This run uses the IHP SG13G2 PDK with a modified .lib file. The gates' delay, capacitance and power values were changed, so the results differ from those of the original IHP SG13G2. The other PDK files (.lef, .gds, wire RC) are unchanged.

[src/rtl/jk_bank_pkg.sv]
// Shared op codes and FSM state encodings for the JK flip-flop bank sequencer.
package jk_bank_pkg;

  typedef enum logic [1:0] {
    OP_LOAD   = 2'b00,
    OP_UP     = 2'b01,
    OP_DOWN   = 2'b10,
    OP_TOGGLE = 2'b11
  } op_e;

  typedef enum logic [1:0] {
    ST_IDLE = 2'b00,
    ST_RUN  = 2'b01,
    ST_DONE = 2'b10
  } state_e;

endpackage

[src/rtl/jk_excite.sv]
// JK excitation for a whole bank: set bits rising to n, clear bits falling, hold the rest.
module jk_excite #(
  parameter int unsigned WIDTH = 4
) (
  input  logic [WIDTH-1:0] n,
  input  logic [WIDTH-1:0] q,
  output logic [WIDTH-1:0] j,
  output logic [WIDTH-1:0] k
);

  always_comb begin
    j = n & ~q;
    k = ~n & q;
  end

endmodule

[src/rtl/jk_bank_ctrl.sv]
// Command sequencer driving J/K of a flip-flop bank (LOAD / UP / DOWN / TOGGLE).
// Optional abort input and aborted flag when JK_BANK_CTRL_ABORT_EN is defined.
module jk_bank_ctrl
  import jk_bank_pkg::*;
#(
  parameter int unsigned WIDTH = 4,
  parameter int unsigned LEN_W = 8
) (
  input  logic             clk,
  input  logic             rst_n,
  input  logic             cmd_valid,
  output logic             cmd_ready,
  input  logic [1:0]       cmd_op,
  input  logic [WIDTH-1:0] cmd_data,
  input  logic [LEN_W-1:0] cmd_len,
`ifdef JK_BANK_CTRL_ABORT_EN
  input  logic             abort,
  output logic             aborted,
`endif
  input  logic [WIDTH-1:0] q_i,
  output logic [WIDTH-1:0] j_o,
  output logic [WIDTH-1:0] k_o,
  output logic             busy,
  output logic             done
);

  state_e           state_q, state_d;
  op_e              op_q, op_d;
  logic [WIDTH-1:0] data_q, data_d;
  logic [LEN_W-1:0] rem_q, rem_d;
`ifdef JK_BANK_CTRL_ABORT_EN
  logic             aborted_q, aborted_d;
`endif

  logic [WIDTH-1:0] target;
  logic [WIDTH-1:0] j_ex, k_ex;

  // Per-cycle target follows the live bank state so UP/DOWN track what the bank really holds.
  always_comb begin
    unique case (op_q)
      OP_LOAD: target = data_q;
      OP_UP:   target = q_i + WIDTH'(1);
      OP_DOWN: target = q_i - WIDTH'(1);
      default: target = q_i;
    endcase
  end

  jk_excite #(
    .WIDTH(WIDTH)
  ) u_excite (
    .n(target),
    .q(q_i),
    .j(j_ex),
    .k(k_ex)
  );

  always_comb begin
    state_d   = state_q;
    op_d      = op_q;
    data_d    = data_q;
    rem_d     = rem_q;
    cmd_ready = 1'b0;
    busy      = (state_q != ST_IDLE);
    done      = 1'b0;
    j_o       = '0;
    k_o       = '0;
`ifdef JK_BANK_CTRL_ABORT_EN
    aborted_d = aborted_q;
    aborted   = 1'b0;
`endif

    unique case (state_q)
      ST_IDLE: begin
        cmd_ready = 1'b1;
        if (cmd_valid) begin
          op_d   = op_e'(cmd_op);
          data_d = cmd_data;
          if (op_e'(cmd_op) == OP_LOAD) begin
            rem_d   = LEN_W'(1);
            state_d = ST_RUN;
          end else if (cmd_len != '0) begin
            rem_d   = cmd_len;
            state_d = ST_RUN;
          end else begin
            rem_d   = '0;
            state_d = ST_DONE;
          end
        end
      end

      ST_RUN: begin
        rem_d = rem_q - LEN_W'(1);
        if (op_q == OP_TOGGLE) begin
          j_o = data_q;
          k_o = data_q;
        end else begin
          j_o = j_ex;
          k_o = k_ex;
        end
        if (rem_q == LEN_W'(1)) begin
          state_d = ST_DONE;
        end
`ifdef JK_BANK_CTRL_ABORT_EN
        // Abort masks excitation in the same cycle so the bank freezes at this edge.
        if (abort) begin
          j_o       = '0;
          k_o       = '0;
          aborted_d = 1'b1;
          state_d   = ST_DONE;
        end
`endif
      end

      ST_DONE: begin
        done    = 1'b1;
        state_d = ST_IDLE;
`ifdef JK_BANK_CTRL_ABORT_EN
        aborted   = aborted_q;
        aborted_d = 1'b0;
`endif
      end

      default: state_d = ST_IDLE;
    endcase
  end

  always_ff @(posedge clk or negedge rst_n) begin
    if (!rst_n) begin
      state_q   <= ST_IDLE;
      op_q      <= OP_LOAD;
      data_q    <= '0;
      rem_q     <= '0;
`ifdef JK_BANK_CTRL_ABORT_EN
      aborted_q <= 1'b0;
`endif
    end else begin
      state_q   <= state_d;
      op_q      <= op_d;
      data_q    <= data_d;
      rem_q     <= rem_d;
`ifdef JK_BANK_CTRL_ABORT_EN
      aborted_q <= aborted_d;
`endif
    end
  end

endmodule

[config.mk]
export PLATFORM = ihp-sg13g2
export DESIGN_NAME = jk_bank_ctrl
export DESIGN_NICKNAME = d
export VERILOG_FILES = /design/src/rtl/jk_bank_pkg.sv /design/src/rtl/jk_excite.sv /design/src/rtl/jk_bank_ctrl.sv
export SDC_FILE = /design/constraint.sdc
export NUM_CORES = 1
export LEC_CHECK = 0
export BUFFER_PORTS_ARGS = -buffer_cell sg13g2_buf_4
export CAP_MARGIN = 40
export CORE_MARGIN = 20
export CORE_UTILIZATION = 50
export DETAILED_ROUTE_END_ITERATION = 12
export LIB_FILES = /design/modified/sg13g2_stdcell_typ_1p20V_25C.lib
export PLACE_DENSITY = 0.73
export SLEW_MARGIN = 20
export SYNTH_ARGS = -nofsm -noshare
export SYNTH_HDL_FRONTEND = slang
export SYNTH_SLANG_ARGS = --single-unit
export TNS_END_PERCENT = 1
[constraint.sdc]
create_clock -name clk -period 2.2 [get_ports clk]
set_input_delay 0.22 -clock clk [delete_from_list [all_inputs] [get_ports clk]]
set_output_delay 0.22 -clock clk [all_outputs]
set_load 0.005 [all_outputs]
[ihp-sg13g2_excerpts/config.mk]
# Some lines of ihp-sg13g2/config.mk
# The design's config.mk overrides what is set with ?=.
export DONT_USE_CELLS += \
sg13g2_lgcp_1 \
sg13g2_sighold \
sg13g2_slgcp_1 \
sg13g2_dfrbp_2
export CORE_MARGIN ?= 17.5
export PLACE_DENSITY ?= 0.65
export MIN_ROUTING_LAYER    ?= Metal2
export MAX_ROUTING_LAYER    ?= Metal5
[ihp-sg13g2_excerpts/tech.lef]
# Some lines of ihp-sg13g2/lef/sg13g2_tech.lef
LAYER Metal2
  TYPE ROUTING ;
  DIRECTION VERTICAL ;
  PITCH 0.48 ;
  WIDTH 0.20 ;
END Metal2
LAYER Metal3
  TYPE ROUTING ;
  DIRECTION HORIZONTAL ;
  PITCH 0.42 ;
  WIDTH 0.20 ;
END Metal3
LAYER Metal4
  TYPE ROUTING ;
  DIRECTION VERTICAL ;
  PITCH 0.48 ;
  WIDTH 0.20 ;
END Metal4
LAYER Metal5
  TYPE ROUTING ;
  DIRECTION HORIZONTAL ;
  PITCH 0.42 ;
  WIDTH 0.20 ;
END Metal5
# Some lines of ihp-sg13g2/lef/sg13g2_stdcell.lef
SITE CoreSite
  CLASS CORE ;
  SIZE 0.48 BY 3.78 ;
END CoreSite
[ihp-sg13g2_excerpts/setRC.tcl]
# Some lines of ihp-sg13g2/setRC.tcl
# Resistance in kohm and capacitance in pF, per um of wire. Final timing uses extracted values instead.
set_layer_rc -layer Metal2 -resistance 2.53519E-03 -capacitance 1.69121E-04
set_layer_rc -layer Metal3 -resistance 1.54329E-03 -capacitance 1.82832E-04
set_layer_rc -layer Metal4 -resistance 6.31424E-04 -capacitance 1.66454E-04
set_layer_rc -layer Metal5 -resistance 6.84051E-04 -capacitance 8.57431E-05
set_wire_rc -signal -resistance 2.07259E-03 -capacitance 1.73072E-04
set_wire_rc -clock -resistance 2.48603E-03 -capacitance 1.44812E-04
[ihp-sg13g2_excerpts/modified/cells.lib]
/* modified .lib: these are not the original PDK's values */
/* Excerpt of the modified library that the flow read. Cells: for some kinds of gate, the type with
   the most instances after synthesis (run 1). It also covers part of the worst setup path after
   synthesis (run 1). Delay tables are given for some arcs of that path, cut to the rows and columns
   near its slews and loads. Of an arc's conditions, only those that set its delay on the path are
   kept. Further tables are examples, with their first few index points only. Everything else is
   left out. */
/* /design/modified/sg13g2_stdcell_typ_1p20V_25C.lib (modified) */
library (sg13g2_stdcell_typ_1p20V_25C) {
  delay_model : table_lookup;
  capacitive_load_unit (1,pf);
  leakage_power_unit : "1pW";
  time_unit : "1ns";
  voltage_unit : "1V";
  nom_voltage : 1.2;
  power_lut_template (POWER_7x7ds1) {
    variable_1 : input_transition_time;
    variable_2 : total_output_net_capacitance;
  }
  lu_table_template (TIMING_DELAY_7x7ds1) {
    variable_1 : input_net_transition;
    variable_2 : total_output_net_capacitance;
  }
  power_lut_template (passive_POWER_7x1ds1) {
    variable_1 : input_transition_time;
  }
  cell (sg13g2_a221oi_1) {
    area : 14.5152;
    pin (Y) {
      direction : "output";
      function : "!((A1*A2)+(B1*B2)+C1)";
      max_capacitance : 0.3;
      timing () {
        related_pin : "B2";
        timing_sense : negative_unate;
        timing_type : combinational;
        when : "(A1 * !A2 * B1 * !C1)";
        cell_rise (TIMING_DELAY_7x7ds1) {
          index_1 ("0.0186, 0.0966");
          index_2 ("0.001, 0.0234, 0.039");
          values ( \
            "0.145977, 0.417384, 0.604048", \
            "0.185323, 0.459122, 0.646239" \
          );
        }
      }
    }
    pin (A1) {
      direction : "input";
      capacitance : 0.00222491;
    }
    pin (A2) {
      direction : "input";
      capacitance : 0.00225185;
    }
    pin (B1) {
      direction : "input";
      capacitance : 0.0021934;
    }
    pin (B2) {
      direction : "input";
      capacitance : 0.00226544;
    }
    pin (C1) {
      direction : "input";
      capacitance : 0.00214193;
    }
  }
  cell (sg13g2_a22oi_1) {
    area : 10.8486;
    cell_leakage_power : 286.062;
    pin (Y) {
      direction : "output";
      function : "!((A1*A2)+(B1*B2))";
      max_capacitance : 0.3;
    }
    pin (A1) {
      direction : "input";
      capacitance : 0.00232771;
    }
    pin (A2) {
      direction : "input";
      capacitance : 0.00232177;
    }
    pin (B1) {
      direction : "input";
      capacitance : 0.0022784;
    }
    pin (B2) {
      direction : "input";
      capacitance : 0.00226154;
    }
  }
  cell (sg13g2_and3_1) {
    area : 12.7008;
    cell_leakage_power : 161.328;
    pin (X) {
      direction : "output";
      function : "(A*B*C)";
      max_capacitance : 0.3;
      timing () {
        related_pin : "A";
        timing_sense : positive_unate;
        timing_type : combinational;
        cell_rise (TIMING_DELAY_7x7ds1) {
          index_1 ("0.0186, 0.0966, 0.174");
          index_2 ("0.001, 0.0234");
          values ( \
            "0.0809104, 0.148957", \
            "0.10953, 0.178036", \
            "0.130364, 0.200252" \
          );
        }
      }
    }
    pin (A) {
      direction : "input";
      capacitance : 0.00240893;
    }
    pin (B) {
      direction : "input";
      capacitance : 0.00238869;
    }
    pin (C) {
      direction : "input";
      capacitance : 0.00239636;
    }
  }
  cell (sg13g2_buf_2) {
    area : 9.072;
    cell_leakage_power : 290.472;
    pin (X) {
      direction : "output";
      function : "A";
      max_capacitance : 0.6;
    }
    pin (A) {
      direction : "input";
      capacitance : 0.00188587;
    }
  }
  cell (sg13g2_buf_8) {
    area : 23.5872;
    pin (X) {
      direction : "output";
      function : "A";
      max_capacitance : 2.4;
      timing () {
        related_pin : "A";
        timing_sense : positive_unate;
        timing_type : combinational;
        cell_fall (TIMING_DELAY_7x7ds1) {
          index_1 ("0.0186, 0.0966, 0.174");
          index_2 ("0.001, 0.1872, 0.312");
          values ( \
            "0.0920396, 0.187733, 0.239881", \
            "0.146289, 0.243748, 0.295984", \
            "0.182408, 0.283027, 0.335285" \
          );
        }
      }
    }
    pin (A) {
      direction : "input";
      capacitance : 0.00616736;
    }
  }
  cell (sg13g2_dfrbpq_1) {
    area : 48.9888;
    cell_leakage_power : 536.042;
    pin (Q) {
      direction : "output";
      function : "IQ";
      max_capacitance : 0.3;
      timing () {
        related_pin : "CLK";
        timing_sense : non_unate;
        timing_type : rising_edge;
        cell_fall (TIMING_DELAY_7x7ds1) {
          index_1 ("0.0186, 0.0966, 0.174");
          index_2 ("0.001, 0.0234, 0.039");
          values ( \
            "0.178971, 0.242577, 0.282728", \
            "0.222597, 0.286349, 0.326659", \
            "0.251925, 0.315644, 0.35591" \
          );
        }
      }
    }
    pin (CLK) {
      direction : "input";
      capacitance : 0.00224344;
      internal_power () {
        rise_power (passive_POWER_7x1ds1) {
          index_1 ("0.0186, 0.0966");
          values ( \
            "0.0150236, 0.0144983" \
          );
        }
      }
    }
    pin (D) {
      direction : "input";
      capacitance : 0.00114989;
    }
    pin (RESET_B) {
      direction : "input";
      capacitance : 0.00412019;
    }
    ff (IQ,IQN) {
      clear : "RESET_B'";
      clocked_on : "CLK";
      next_state : "D";
    }
  }
  cell (sg13g2_inv_1) {
    area : 5.4432;
    cell_leakage_power : 103.325;
    pin (Y) {
      direction : "output";
      function : "!(A)";
      max_capacitance : 0.3;
      timing () {
        related_pin : "A";
        timing_sense : negative_unate;
        timing_type : combinational;
        cell_rise (TIMING_DELAY_7x7ds1) {
          index_1 ("0.0186, 0.0966");
          index_2 ("0.001, 0.0234, 0.039");
          values ( \
            "0.0199478, 0.08235, 0.124293", \
            "0.0386384, 0.123558, 0.167172" \
          );
        }
      }
    }
    pin (A) {
      direction : "input";
      capacitance : 0.00289612;
    }
  }
  cell (sg13g2_mux2_1) {
    area : 18.144;
    cell_leakage_power : 534.556;
    pin (X) {
      direction : "output";
      function : "(!S*A0)+(S*A1)";
      max_capacitance : 0.3;
      timing () {
        related_pin : "A0";
        timing_sense : positive_unate;
        timing_type : combinational;
        cell_rise (TIMING_DELAY_7x7ds1) {
          index_1 ("0.0186, 0.0966, 0.174");
          index_2 ("0.001, 0.0234");
          values ( \
            "0.0590995, 0.111927", \
            "0.0856657, 0.138743", \
            "0.103744, 0.157489" \
          );
        }
      }
      internal_power () {
        related_pin : "S";
        rise_power (POWER_7x7ds1) {
          index_1 ("0.0186, 0.0966");
          index_2 ("0.001, 0.0234");
          values ( \
            "0.0124352, 0.0129566", \
            "0.01231, 0.012805" \
          );
        }
      }
    }
    pin (A0) {
      direction : "input";
      capacitance : 0.00272494;
    }
    pin (A1) {
      direction : "input";
      capacitance : 0.00282692;
    }
    pin (S) {
      direction : "input";
      capacitance : 0.0049493;
    }
  }
  cell (sg13g2_nand2_1) {
    area : 7.2576;
    cell_leakage_power : 96.6823;
    pin (Y) {
      direction : "output";
      function : "!(A*B)";
      max_capacitance : 0.3;
    }
    pin (A) {
      direction : "input";
      capacitance : 0.00227988;
    }
    pin (B) {
      direction : "input";
      capacitance : 0.00235271;
    }
  }
  cell (sg13g2_nand3b_1) {
    area : 12.7008;
    pin (Y) {
      direction : "output";
      function : "!(!A_N*B*C)";
      max_capacitance : 0.3;
      timing () {
        related_pin : "A_N";
        timing_sense : positive_unate;
        timing_type : combinational;
        cell_fall (TIMING_DELAY_7x7ds1) {
          index_1 ("0.0186, 0.0966, 0.174");
          index_2 ("0.001, 0.0234, 0.039");
          values ( \
            "0.0723407, 0.203354, 0.292009", \
            "0.102324, 0.233355, 0.322264", \
            "0.120775, 0.251877, 0.340965" \
          );
        }
      }
    }
    pin (A_N) {
      direction : "input";
      capacitance : 0.00175582;
    }
    pin (B) {
      direction : "input";
      capacitance : 0.00234874;
    }
    pin (C) {
      direction : "input";
      capacitance : 0.00236197;
    }
  }
  cell (sg13g2_nor2_1) {
    area : 7.2576;
    cell_leakage_power : 131.019;
    pin (Y) {
      direction : "output";
      function : "!(A+B)";
      max_capacitance : 0.3;
      timing () {
        related_pin : "A";
        timing_sense : negative_unate;
        timing_type : combinational;
        cell_rise (TIMING_DELAY_7x7ds1) {
          index_1 ("0.0186, 0.0966");
          index_2 ("0.001, 0.0234, 0.039");
          values ( \
            "0.0415284, 0.171188, 0.260069", \
            "0.0649545, 0.202, 0.29118" \
          );
        }
      }
    }
    pin (A) {
      direction : "input";
      capacitance : 0.00325353;
    }
    pin (B) {
      direction : "input";
      capacitance : 0.00312339;
    }
  }
  cell (sg13g2_o21ai_1) {
    area : 9.072;
    cell_leakage_power : 172.23;
    pin (Y) {
      direction : "output";
      function : "!((A1+A2)*B1)";
      max_capacitance : 0.3;
      timing () {
        related_pin : "A1";
        timing_sense : negative_unate;
        timing_type : combinational;
        cell_rise (TIMING_DELAY_7x7ds1) {
          index_1 ("0.0966, 0.174");
          index_2 ("0.001, 0.0234");
          values ( \
            "0.0781856, 0.209946", \
            "0.0933849, 0.232687" \
          );
        }
      }
      internal_power () {
        related_pin : "B1";
        rise_power (POWER_7x7ds1) {
          index_1 ("0.0186, 0.0966, 0.174");
          index_2 ("0.001, 0.0234");
          values ( \
            "0.00136365, 0.00177718", \
            "0.00124016, 0.00158713", \
            "0.00135955, 0.00147065" \
          );
        }
      }
    }
    pin (A1) {
      direction : "input";
      capacitance : 0.00273096;
    }
    pin (A2) {
      direction : "input";
      capacitance : 0.00270589;
    }
    pin (B1) {
      direction : "input";
      capacitance : 0.0025998;
    }
  }
  cell (sg13g2_or2_1) {
    area : 9.072;
    cell_leakage_power : 153.959;
    pin (X) {
      direction : "output";
      function : "(A+B)";
      max_capacitance : 0.3;
      timing () {
        related_pin : "A";
        timing_sense : positive_unate;
        timing_type : combinational;
        cell_rise (TIMING_DELAY_7x7ds1) {
          index_1 ("0.0186, 0.0966");
          index_2 ("0.001, 0.0234, 0.039");
          values ( \
            "0.042275, 0.0917557, 0.124331", \
            "0.0701478, 0.120021, 0.152636" \
          );
        }
      }
    }
    pin (A) {
      direction : "input";
      capacitance : 0.00187625;
    }
    pin (B) {
      direction : "input";
      capacitance : 0.00174581;
    }
  }
}
# results with the modified .lib
; Cells and area after synthesis (run 1), for the excerpt's cell types
[synth_cells_by_type]
columns = cell_type, count, total_area_um2
row1 = o21ai_1, 23, 208.7
row2 = nor2_1, 22, 159.7
row3 = dfrbpq_1, 16, 783.8
row4 = a22oi_1, 11, 119.3
row5 = inv_1, 10, 54.4
row6 = mux2_1, 9, 163.3
row7 = nand2_1, 8, 58.1
row8 = buf_2, 5, 45.4
row9 = buf_8, 4, 94.3
row10 = a221oi_1, 3, 43.5
row11 = and3_1, 3, 38.1
row12 = or2_1, 3, 27.2
row13 = nand3b_1, 2, 25.4
row14 = other types (13), 33, 333.8
row15 = all cells, 152, 2155.1

; Cell delays on the worst setup path before layout (run 1)
; Ideal clock, no wire load.
[synth_launch]
kind = register -> output
launch_clk_at_ns = 0.0000
[synth_path_arcs]
columns = cell_type, arc, edges, in_slew_ns, load_cap_pF, cell_delay_ns
row1 = dfrbpq_1, CLK->Q, rise->fall, 0.0000, 0.0061, 0.1829
row2 = buf_8, A->X, fall->fall, 0.0337, 0.0187, 0.1116
row3 = nand3b_1, A_N->Y, fall->fall, 0.0338, 0.0101, 0.1315
row4 = o21ai_1, A1->Y, fall->rise, 0.1039, 0.0047, 0.1015
row5 = a22oi_1, B1->Y, rise->fall, 0.0730, 0.0022, 0.0854
row6 = a221oi_1, B2->Y, fall->rise, 0.0639, 0.0050, 0.2175
[synth_path_end]
arrival_time_ns = 0.8305
required_time_ns = 1.9800
slack_ns = 1.1495

# results with the modified .lib
==> results.sh, run 1 <==
export IMPL_h_tree_depth=2
export IMPL_ant_nets=0
export IMPL_maxCapViolCount=0
export IMPL_wl_per_cell_um=23.1
export IMPL_areaGrowthSynthToFinish_pct=18.9
export IMPL_post_cts_setup_buffers=0
export IMPL_track_usage_pct=5.93
export IMPL_clock_latency_ns=0.26
export IMPL_gr_total_overflow=0
export IMPL_drtPass1Iterations=4
export IMPL_layout_drive_gt1_share_pct=19.3
export IMPL_cellLeakagePower_nw=127
export IMPL_critical_path_required_ns=1.98
export IMPL_hold_worst_slack_ns=0.145
export IMPL_synth_top_area_share_pct=36.4
export IMPL_fin_crit_ns=1.78
export IMPL_slew_headroom_pct=85.3
export IMPL_cts_tree="done"
export IMPL_die_h_um=106
export IMPL_pre_cts_slack_ns=0.736
export IMPL_grt_pass1_vias=1230
export IMPL_cp_max_fo=8
export IMPL_yosysTopAreaCell="dfrbpq_1"
export IMPL_synth_cell_types=26
export IMPL_clk_path_buf_depth=2
export IMPL_post_dp_hpwl_um=3540
export IMPL_rsz0062_at_grt="no"
export IMPL_fmax_ghz=0.563
export IMPL_n_antenna_cell=0
export IMPL_power_mw=1.68
export IMPL_io_buffers=31
export IMPL_cp_start_kind="register"
export IMPL_cts_root_buf="buf_2"
export IMPL_drc=0
export IMPL_hp_class="in2reg"
export IMPL_wirelength_um=4330
export IMPL_finalSetupTns_ns=0
export IMPL_ys_ff_latch=16
export IMPL_cts_reportedPaths_clkPinSlew_ns=0.07
export IMPL_ys_seq_area_share_pct=36.4
export IMPL_syn_avg_cell_area_um2=14.2
export IMPL_crit_arrival_ns=1.56
export IMPL_tightestPinTransition_ns=0.368
export IMPL_grt_max_degree=9
export IMPL_timing_worst_setup_path_type="reg2out"
export IMPL_drv_slew=0
export IMPL_io_pin_count=32
export IMPL_layout_commonest_cell="buf_4"
export IMPL_post_route_worst_setup_slack_ns=0.422
export IMPL_synthTopCellsByArea="dfrbpq_1, o21ai_1, mux2_1"
export IMPL_syn_nets=173
export IMPL_hold_buffers=0
export IMPL_syn_inst=152
export IMPL_dr_first_iter_drc_count=53
export IMPL_cts_sinks=16
export IMPL_outcome="finished clean"
export IMPL_multi_input_area_mm2=0.00116
export IMPL_setup_violations=0
export IMPL_power_density_mw_per_mm2=658
export IMPL_n_tap_cell=0
export IMPL_start_util_pct=54.6
export IMPL_rows=16
export IMPL_finClkSkew_ns=0.00779
export IMPL_cts_resized=0
export IMPL_drv_fanout=0
export IMPL_core_area_mm2=0.00395
export IMPL_layout_common_cells="buf_4, o21ai_1, nor2_1"
export IMPL_syn_area_mm2=0.00216
export IMPL_peakVddDrop_mv=5.65
export IMPL_antenna_found_initial=0
export IMPL_place_congestion=0.523
export IMPL_fin_crit_sh_pct=80.8
export IMPL_grt_pass1_wl_um=7260
export IMPL_fp_dieW_um=106
export IMPL_num_vias=1145
export IMPL_vias_per_cell=6.12
export IMPL_nets=210
export IMPL_cp_end_kind="output pin"
export IMPL_seqCellArea_um2=784
export IMPL_die_area_mm2=0.0112
export IMPL_yosys_warnings=1
export IMPL_fillCellCount=202
export IMPL_cts_buffers=5
export IMPL_hold_viol=0
==> synthesized netlist by cell type <==
master and instances:
buf_4 1, or3_1 1, a221oi_1 3, or2_1 3, dfrbpq_1 16, and3_1 3, a22oi_1 11, nor3_1 2
inv_1 10, or4_1 1, o21ai_1 23, nand3b_1 2, nand3_1 2, mux2_1 9, a21oi_1 7, nand4_1 2
nand2b_1 5, nor2b_1 2, nor4_1 4, a21o_1 3, and2_1 2, nor2_1 22, nand2_1 8, buf_1 1
buf_8 4, buf_2 5
==> cell families (layout without fill, tap and decap cells) <==
group	Yosys count	after routing	share of synthesized area [%]
simple gates	59	59	24.1
buf+inv	21	56	10.0
mux	9	9	7.58
compound gates	47	47	22.0
flops	16	16	36.4
==> layout make-up <==
| class | count | area share (%) |
|---|---|---|
| inverter | 10 | 2.12 |
| multi-input combinational | 115 | 45.1 |
| clock buffer | 5 | 1.77 |
| timing repair buffer | 41 | 20.4 |
| sequential | 16 | 30.6 |
==> through the flow <==
| step | area [um2] | instances | util [%] |
|---|---|---|---|
| floorplan | 2160 | 152 | - |
| global placement | 2520 | 182 | 63.7 |
| detailed placement | 2520 | 182 | 63.7 |
| CTS | 2560 | 187 | 64.9 |
| global route | 2560 | 187 | 64.9 |
| finish | 2560 | 187 | 64.9 |
==> state kept, by name (all words and copies together) (netlist names) <==
name / cells
op_q: 2
rem_q: 8
data_q: 4
state_q: 2
==> report_power, final <==
group / internal, mW / switching, mW
Clock: 0.0551 / 0.0529
Sequential: 0.793 / 0.0879
Combinational: 0.385 / 0.311
==> worst max-delay path, cell delays in order, from the launching register on <==
cell and delay [ns]:
dfrbpq_1 0.26, buf_1 0.21, buf_1 0.26, nand2b_1 0.10
o21ai_1 0.04, a21oi_1 0.10, nor3_1 0.14, buf_4 0.19
==> layer usage <==
metal   routed length (um)  track usage, %  up-vias  share of wire (%)
Metal1                   -               -      626                  -
Metal5                   0               0        -                  0
Metal3                1890            9.59       18                 44
Metal2                2380            14.8      501                 55
Metal4                  56               0        0                1.3
==> worst paths after layout <==
path | from | slack, ns | to | depth (start not counted)
worst max-delay path | op_q[1] | 0.42 | k_o[1] | 7
worst min-delay path | cmd_data[2] | 0.15 | data_q[2] | 2
worst max register to register | state_q[0] | 0.89 | rem_q[4] | 5
worst min register to register | rem_q[7] | 0.33 | rem_q[7] | 2
max in group asynchronous | rst_n | 1.42 | rem_q[6] | 3
min in group asynchronous | rst_n | 0.23 | data_q[0] | 1
Note: power is estimated with default switching activity, not from simulation.
==> inputs of run 2 (changes only) <==
ABC_AREA = 1   (was default)
CORE_UTILIZATION = 49   (was 50)
PLACE_DENSITY = 0.75   (was 0.73)
clock period = 1.5 ns   (was 2.2 ns; I/O delays follow)
# results with the modified .lib
==> run 2 against run 1 <==
Effect of this change:
- sequential power increased by 45%
- final cell count grew 18%
- final area is 5.2% higher
- die area increased by 0.51%
- critical endpoint is now j_o[3]
- highest routed layer unchanged
==> results.sh, run 2 <==
export IMPL_outcome="finished clean"
export IMPL_cts_buffers=5
export IMPL_syn_inst=177
export IMPL_gr_total_overflow=0
export IMPL_place_area_mm2=0.00260
export IMPL_die_area_mm2=0.0112
export IMPL_yosys_warnings=1
export IMPL_synth_top_cells_by_count="inv_1, nand2_1, o21ai_1"
export IMPL_maxCapViolCount=0
export IMPL_layout_drive_gt1_share_pct=26.4
export IMPL_finalSetupTns_ns=0
export IMPL_drv_fanout=0
export IMPL_cp_end_kind="output pin"
export IMPL_cp_start_kind="register"
export IMPL_syn_area_mm2=0.00213
export IMPL_ys_seq_area_share_pct=36.8
export IMPL_yosysTopAreaCell="dfrbpq_1"
export IMPL_antenna_found_initial=0
export IMPL_grt_pass1_vias=1190
export IMPL_dr_wl_metal4_um=90
export IMPL_min_to="data_q[3]"
export IMPL_hp_start="cmd_data[3]"
export IMPL_vias_per_cell=5.44
export IMPL_grt_max_degree=9
export IMPL_layout_common_cells="inv_1, buf_4, nand2_1"
export IMPL_power_density_mw_per_mm2=976
export IMPL_areaGrowthSynthToFinish_pct=26.5
export IMPL_tightestPinTransition_ns=0.268
export IMPL_cts_root_buf="buf_2"
export IMPL_metal2_length_um=2500
export IMPL_finClkSkew_ns=0.00566
export IMPL_synthTopCellsByArea="dfrbpq_1, o21ai_1, nand2_1"
export IMPL_reg2reg_depth=6
export IMPL_cellLeakagePower_nw=117
export IMPL_ant_nets=0
export IMPL_timing_worst_setup_path_type="reg2out"
export IMPL_rows=16
export IMPL_drv_slew=0
export IMPL_highest_layer="Metal4"
export IMPL_place_congestion=0.508
export IMPL_clock_latency_ns=0.26
export IMPL_syn_avg_cell_area_um2=12.0
export IMPL_r2r_start="state_q[0]"
export IMPL_hold_depth=2
export IMPL_hold_viol=0
export IMPL_num_vias=1197
export IMPL_n_tap_cell=0
export IMPL_grt_pass1_wl_um=7080
export IMPL_rsz0062_at_grt="yes"
export IMPL_hp_class="in2reg"
export IMPL_hold_worst_slack_ns=0.0765
export IMPL_slew_headroom_pct=89.3
export IMPL_layout_commonest_cell="inv_1"
export IMPL_fillCellCount=220
export IMPL_wl_per_cell_um=20.1
export IMPL_ys_ff_latch=16
export IMPL_critical_path_required_ns=1.35
export IMPL_top_register="rem_q"
export IMPL_synth_cell_types=23
export IMPL_setup_violations=0
export IMPL_yosysMostFrequentCell="inv_1"
export IMPL_fin_crit_ns=1.42
export IMPL_n_antenna_cell=0
export IMPL_fin_crit_sh_pct=94.8
export IMPL_final_core_util_pct=67.7
export IMPL_fp_dieW_um=106
export IMPL_largest_reg_flops=8
export IMPL_io_pin_count=32
export IMPL_dr_first_iter_drc_count=55
export IMPL_cp_max_fo=4
export IMPL_synth_top_area_share_pct=36.8
export IMPL_routed_wl_metal3_um=1820
export IMPL_reg_largest_list="rem_q (8), data_q (4)"
export IMPL_cts_tree="done"
export IMPL_reg2reg_to="rem_q[6]"
export IMPL_fin_area_mm2=0.00269
export IMPL_fmax_ghz=0.703
export IMPL_clk_path_buf_depth=2
export IMPL_synthFlopType="dfrbpq_1"
export IMPL_reg2reg_slack_ns=0.35
export IMPL_syn_nets=198
export IMPL_hold_buffers=0
export IMPL_io_buffers=31
export IMPL_die_h_um=106
export IMPL_core_area_mm2=0.00398
export IMPL_drtPass1Iterations=4
export IMPL_drc=0
export IMPL_post_dp_hpwl_um=3730
export IMPL_peakVddDrop_mv=6.87
export IMPL_wirelength_um=4410
export IMPL_track_usage_pct=5.88
export IMPL_start_util_pct=53.6
export IMPL_cts_sinks=16
export IMPL_h_tree_depth=2
export IMPL_power_mw=2.63
export IMPL_nets=243
export IMPL_cts_reportedPaths_clkPinSlew_ns=0.07
export IMPL_crit_arrival_ns=1.27
==> run 2: through the flow <==
step                      instances  setup WS [ns]
after floorplan                 177          0.548
after global placement          212          0.334
after detailed placement        212          0.337
after CTS                       217         0.0241
after global routing            220        -0.0796
final                           220         0.0783
==> run 2: metal layers <==
metal / up-vias / track usage [%]
Metal5: - / 0
Metal4: 0 / 0
Metal3: 23 / 8.73
Metal2: 517 / 15.7
Metal1: 657 / -
==> run 2: logic make-up after synthesis <==
group           after synthesis  synth area share (%)
flops                        16                  36.8
buf+inv                      41                  11.6
compound gates               42                  19.0
simple gates                 73                  29.0
xor+xnor                      4                  2.73
mux                           1                 0.852
==> run 2: worst max path at each step <==
stage / slack, ns / cells after the start / end / start
2_1_floorplan: 0.55 / 14 / j_o[3] / op_q[0]
3_3_place_gp: 0.33 / 13 / j_o[2] / op_q[0]
3_5_place_dp: 0.34 / 13 / j_o[2] / op_q[0]
4_1_cts: 0.02 / 12 / j_o[2] / op_q[1]
5_1_grt: -0.08 / 13 / k_o[3] / op_q[1]
6_report: 0.08 / 15 / j_o[3] / op_q[0]
==> run 2: worst max-delay path, stage by stage, from the launching register on <==
cell,delay (ns)
dfrbpq_2,0.25
inv_4,0.03
nand2_2,0.06
nand2_2,0.05
inv_2,0.02
o21ai_1,0.10
nand2_1,0.06
nand2_1,0.04
xnor2_1,0.07
nand2_2,0.06
nand2_2,0.03
nand2_2,0.04
nand2_2,0.03
nand2_2,0.04
inv_2,0.03
buf_4,0.11
==> run 2: where the power goes <==
group	total, mW	internal, mW	switching (mW)
combinational	1.19	0.597	0.595
sequential	1.28	1.18	0.106
clock	0.155	0.0806	0.0746
==> run 2: repair_timing <==
item	CTS	global route
setup buffers	0	3
endpoints found under the setup margin	0	8
resized for setup	0	7
==> run 2: area by class of cell <==
type                    count  area (um2)  share of cell area [%]
inverters                  39         229                    8.48
clock buffers               5        45.4                    1.68
flip-flops and latches     16         787                    29.2
repair buffers             40         533                    19.8
multi-input cells         120        1100                    40.8
==> inputs of run 3 (changes only) <==
CTS_BUF_LIST = sg13g2_buf_16   (was default)
# results with the modified .lib
==> run 3 against run 2 <==
Effect of this change:
- clock power grew to 4.7 times the previous value
- setup slack gained 0.061 ns
- sequential share of layout area shrank 1.4 points
- clock skew shrank 0.0039 ns
- global-route usage grew 0.24 points
- sequential power is essentially flat
- final area grew 5.1%
- fmax grew 4.5%
- core utilization grew 3.4 points
- die area is the same
- critical path depth shrank 2
- clock-buffer cell count is the same
==> results.sh, run 3 (synthesis gave the netlist of run 2 again) <==
export IMPL_power_density_mw_per_mm2=1110
export IMPL_dr_first_iter_drc_count=67
export IMPL_drc=0
export IMPL_clock_latency_ns=0.19
export IMPL_grt_pass1_vias=1195
export IMPL_p_int_mw=2.33
export IMPL_cts_reportedPaths_clkPinSlew_ns=0.03
export IMPL_pwr_share_clk_pct=23.0
export IMPL_track_usage_pct=6.12
export IMPL_slew_headroom_pct=89.2
export IMPL_hold_viol=0
export IMPL_p_switching_mw=0.808
export IMPL_cts_buffers=5
export IMPL_antenna_found_initial=0
export IMPL_vias_per_cell=5.48
export IMPL_rsz0062_at_grt="no"
export IMPL_crit_arrival_ns=1.21
export IMPL_maxCapViolCount=0
export IMPL_cts_resized=0
export IMPL_areaGrowthSynthToFinish_pct=32.9
export IMPL_wirelength_um=4490
export IMPL_cp_max_fo=4
export IMPL_layout_commonest_cell="inv_1"
export IMPL_grt_max_degree=9
export IMPL_n_tap_cell=0
export IMPL_peakVddDrop_mv=8.73
export IMPL_rows=16
export IMPL_final_core_util_pct=71.2
export IMPL_finalSetupTns_ns=0
export IMPL_gr_total_overflow=0
export IMPL_place_congestion=0.508
export IMPL_p_comb_share_pct=35.9
export IMPL_cellLeakagePower_nw=117
export IMPL_drv_fanout=0
export IMPL_h_tree_depth=2
export IMPL_setup_violations=0
export IMPL_post_dp_hpwl_um=3730
export IMPL_num_vias=1190
export IMPL_core_area_mm2=0.00398
export IMPL_swShare_pct=25.8
export IMPL_n_antenna_cell=0
export IMPL_wl_per_cell_um=20.7
export IMPL_fin_area_mm2=0.00283
export IMPL_drtPass1Iterations=4
export IMPL_layout_drive_gt1_share_pct=25.3
export IMPL_hold_buffers=0
export IMPL_cp_start_kind="register"
export IMPL_grt_pass1_wl_um=7270
export IMPL_io_pin_count=32
export IMPL_post_cts_setup_buffers=0
export IMPL_die_area_mm2=0.0112
export IMPL_hp_class="in2reg"
export IMPL_timing_worst_setup_path_type="reg2out"
export IMPL_layout_common_cells="inv_1, buf_4, nand2_1"
export IMPL_reg_largest_list="rem_q (8), data_q (4)"
export IMPL_ant_nets=0
export IMPL_fin_crit_sh_pct=90.7
export IMPL_cts_tree="done"
export IMPL_fp_dieW_um=106
export IMPL_power_frac_seq_pct=41.1
export IMPL_cp_end_kind="output pin"
export IMPL_io_buffers=31
export IMPL_drv_slew=0
export IMPL_largest_reg_flops=8
export IMPL_cts_root_buf="buf_16"
export IMPL_cts_sinks=16
export IMPL_start_util_pct=53.6
export IMPL_die_h_um=106
export IMPL_finClkSkew_ns=0.00175
export IMPL_tightestPinTransition_ns=0.271
export IMPL_fin_crit_ns=1.36
export IMPL_clk_path_buf_depth=2
export IMPL_nets=240
export IMPL_place_area_mm2=0.00260
export IMPL_top_register="rem_q"
export IMPL_critical_path_required_ns=1.35
export IMPL_outcome="finished clean"
export IMPL_fmax_ghz=0.735
-- run 3: cell types whose count changed in the layout (fill, tap and decap cells not counted) --
| cell | delta |
|---|---|
| inv_2 | -3 |
| buf_1 | -3 |
| buf_2 | -5 |
| buf_16 | +5 |
| inv_1 | +3 |
| buf_8 | -2 |
| buf_4 | +2 |
-- run 3: critical path, stage by stage (launching register included) --
cell and delay, ns:
dfrbpq_2 0.23, inv_4 0.04, nand2_2 0.06, inv_1 0.06
nand2_2 0.06, o21ai_1 0.05, xnor2_1 0.08, nand2_1 0.05
o21ai_1 0.05, inv_1 0.04, o21ai_1 0.07, nand2_1 0.05
inv_1 0.05, buf_4 0.13
-- run 3: routing by layer --
layer	part of all wire [%]	wire length [um]	GRT usage [%]
Metal5	0	0	0
Metal4	2.5	112	0
Metal3	41	1850	8.76
Metal2	56	2530	16.7
-- run 3: cell type report --
class                   instances  area [um2]
multi-input cells             120        1100
clock buffers                   5         227
inverters                      39         223
repair buffers                 37         494
fillers                       205        1150
flip-flops and latches         16         787
-- run 3: worst paths after layout --
path | start | endpoint | slack, ns | depth (start not counted)
max | op_q[0] | j_o[2] | 0.14 | 13
min | cmd_data[3] | data_q[3] | 0.16 | 2
max reg2reg | state_q[0] | rem_q[6] | 0.36 | 6
min reg2reg | rem_q[3] | rem_q[3] | 0.34 | 2
max in group asynchronous | rst_n | state_q[1] | 0.93 | 2
min in group asynchronous | rst_n | rem_q[3] | 0.23 | 1
-- run 3: per-stage QoR --
| stage | instances | worst slack, ns | hold slack [ns] | power (mW) |
|---|---|---|---|---|
| 2_1_floorplan | 177 | 0.548 | 0.263 | 1.95 |
| 3_3_place_gp | 212 | 0.334 | 0.317 | 2.38 |
| 3_5_place_dp | 212 | 0.337 | 0.328 | 2.41 |
| 4_1_cts | 217 | 0.113 | 0.153 | 3.14 |
| 5_1_grt | 217 | 0.0217 | 0.149 | 3.32 |
| 6_report | 217 | 0.139 | 0.160 | 3.14 |
-- run 3: power by group through the flow --
stage / Sequential, mW / Clock [mW] / Combinational [mW]
6_report: 1.29 / 0.721 / 1.12
5_1_grt: 1.31 / 0.747 / 1.27
4_1_cts: 1.28 / 0.728 / 1.13
3_5_place_dp: 1.29 / 0 / 1.12
3_3_place_gp: 1.29 / 0 / 1.09
2_1_floorplan: 1.26 / 0 / 0.689
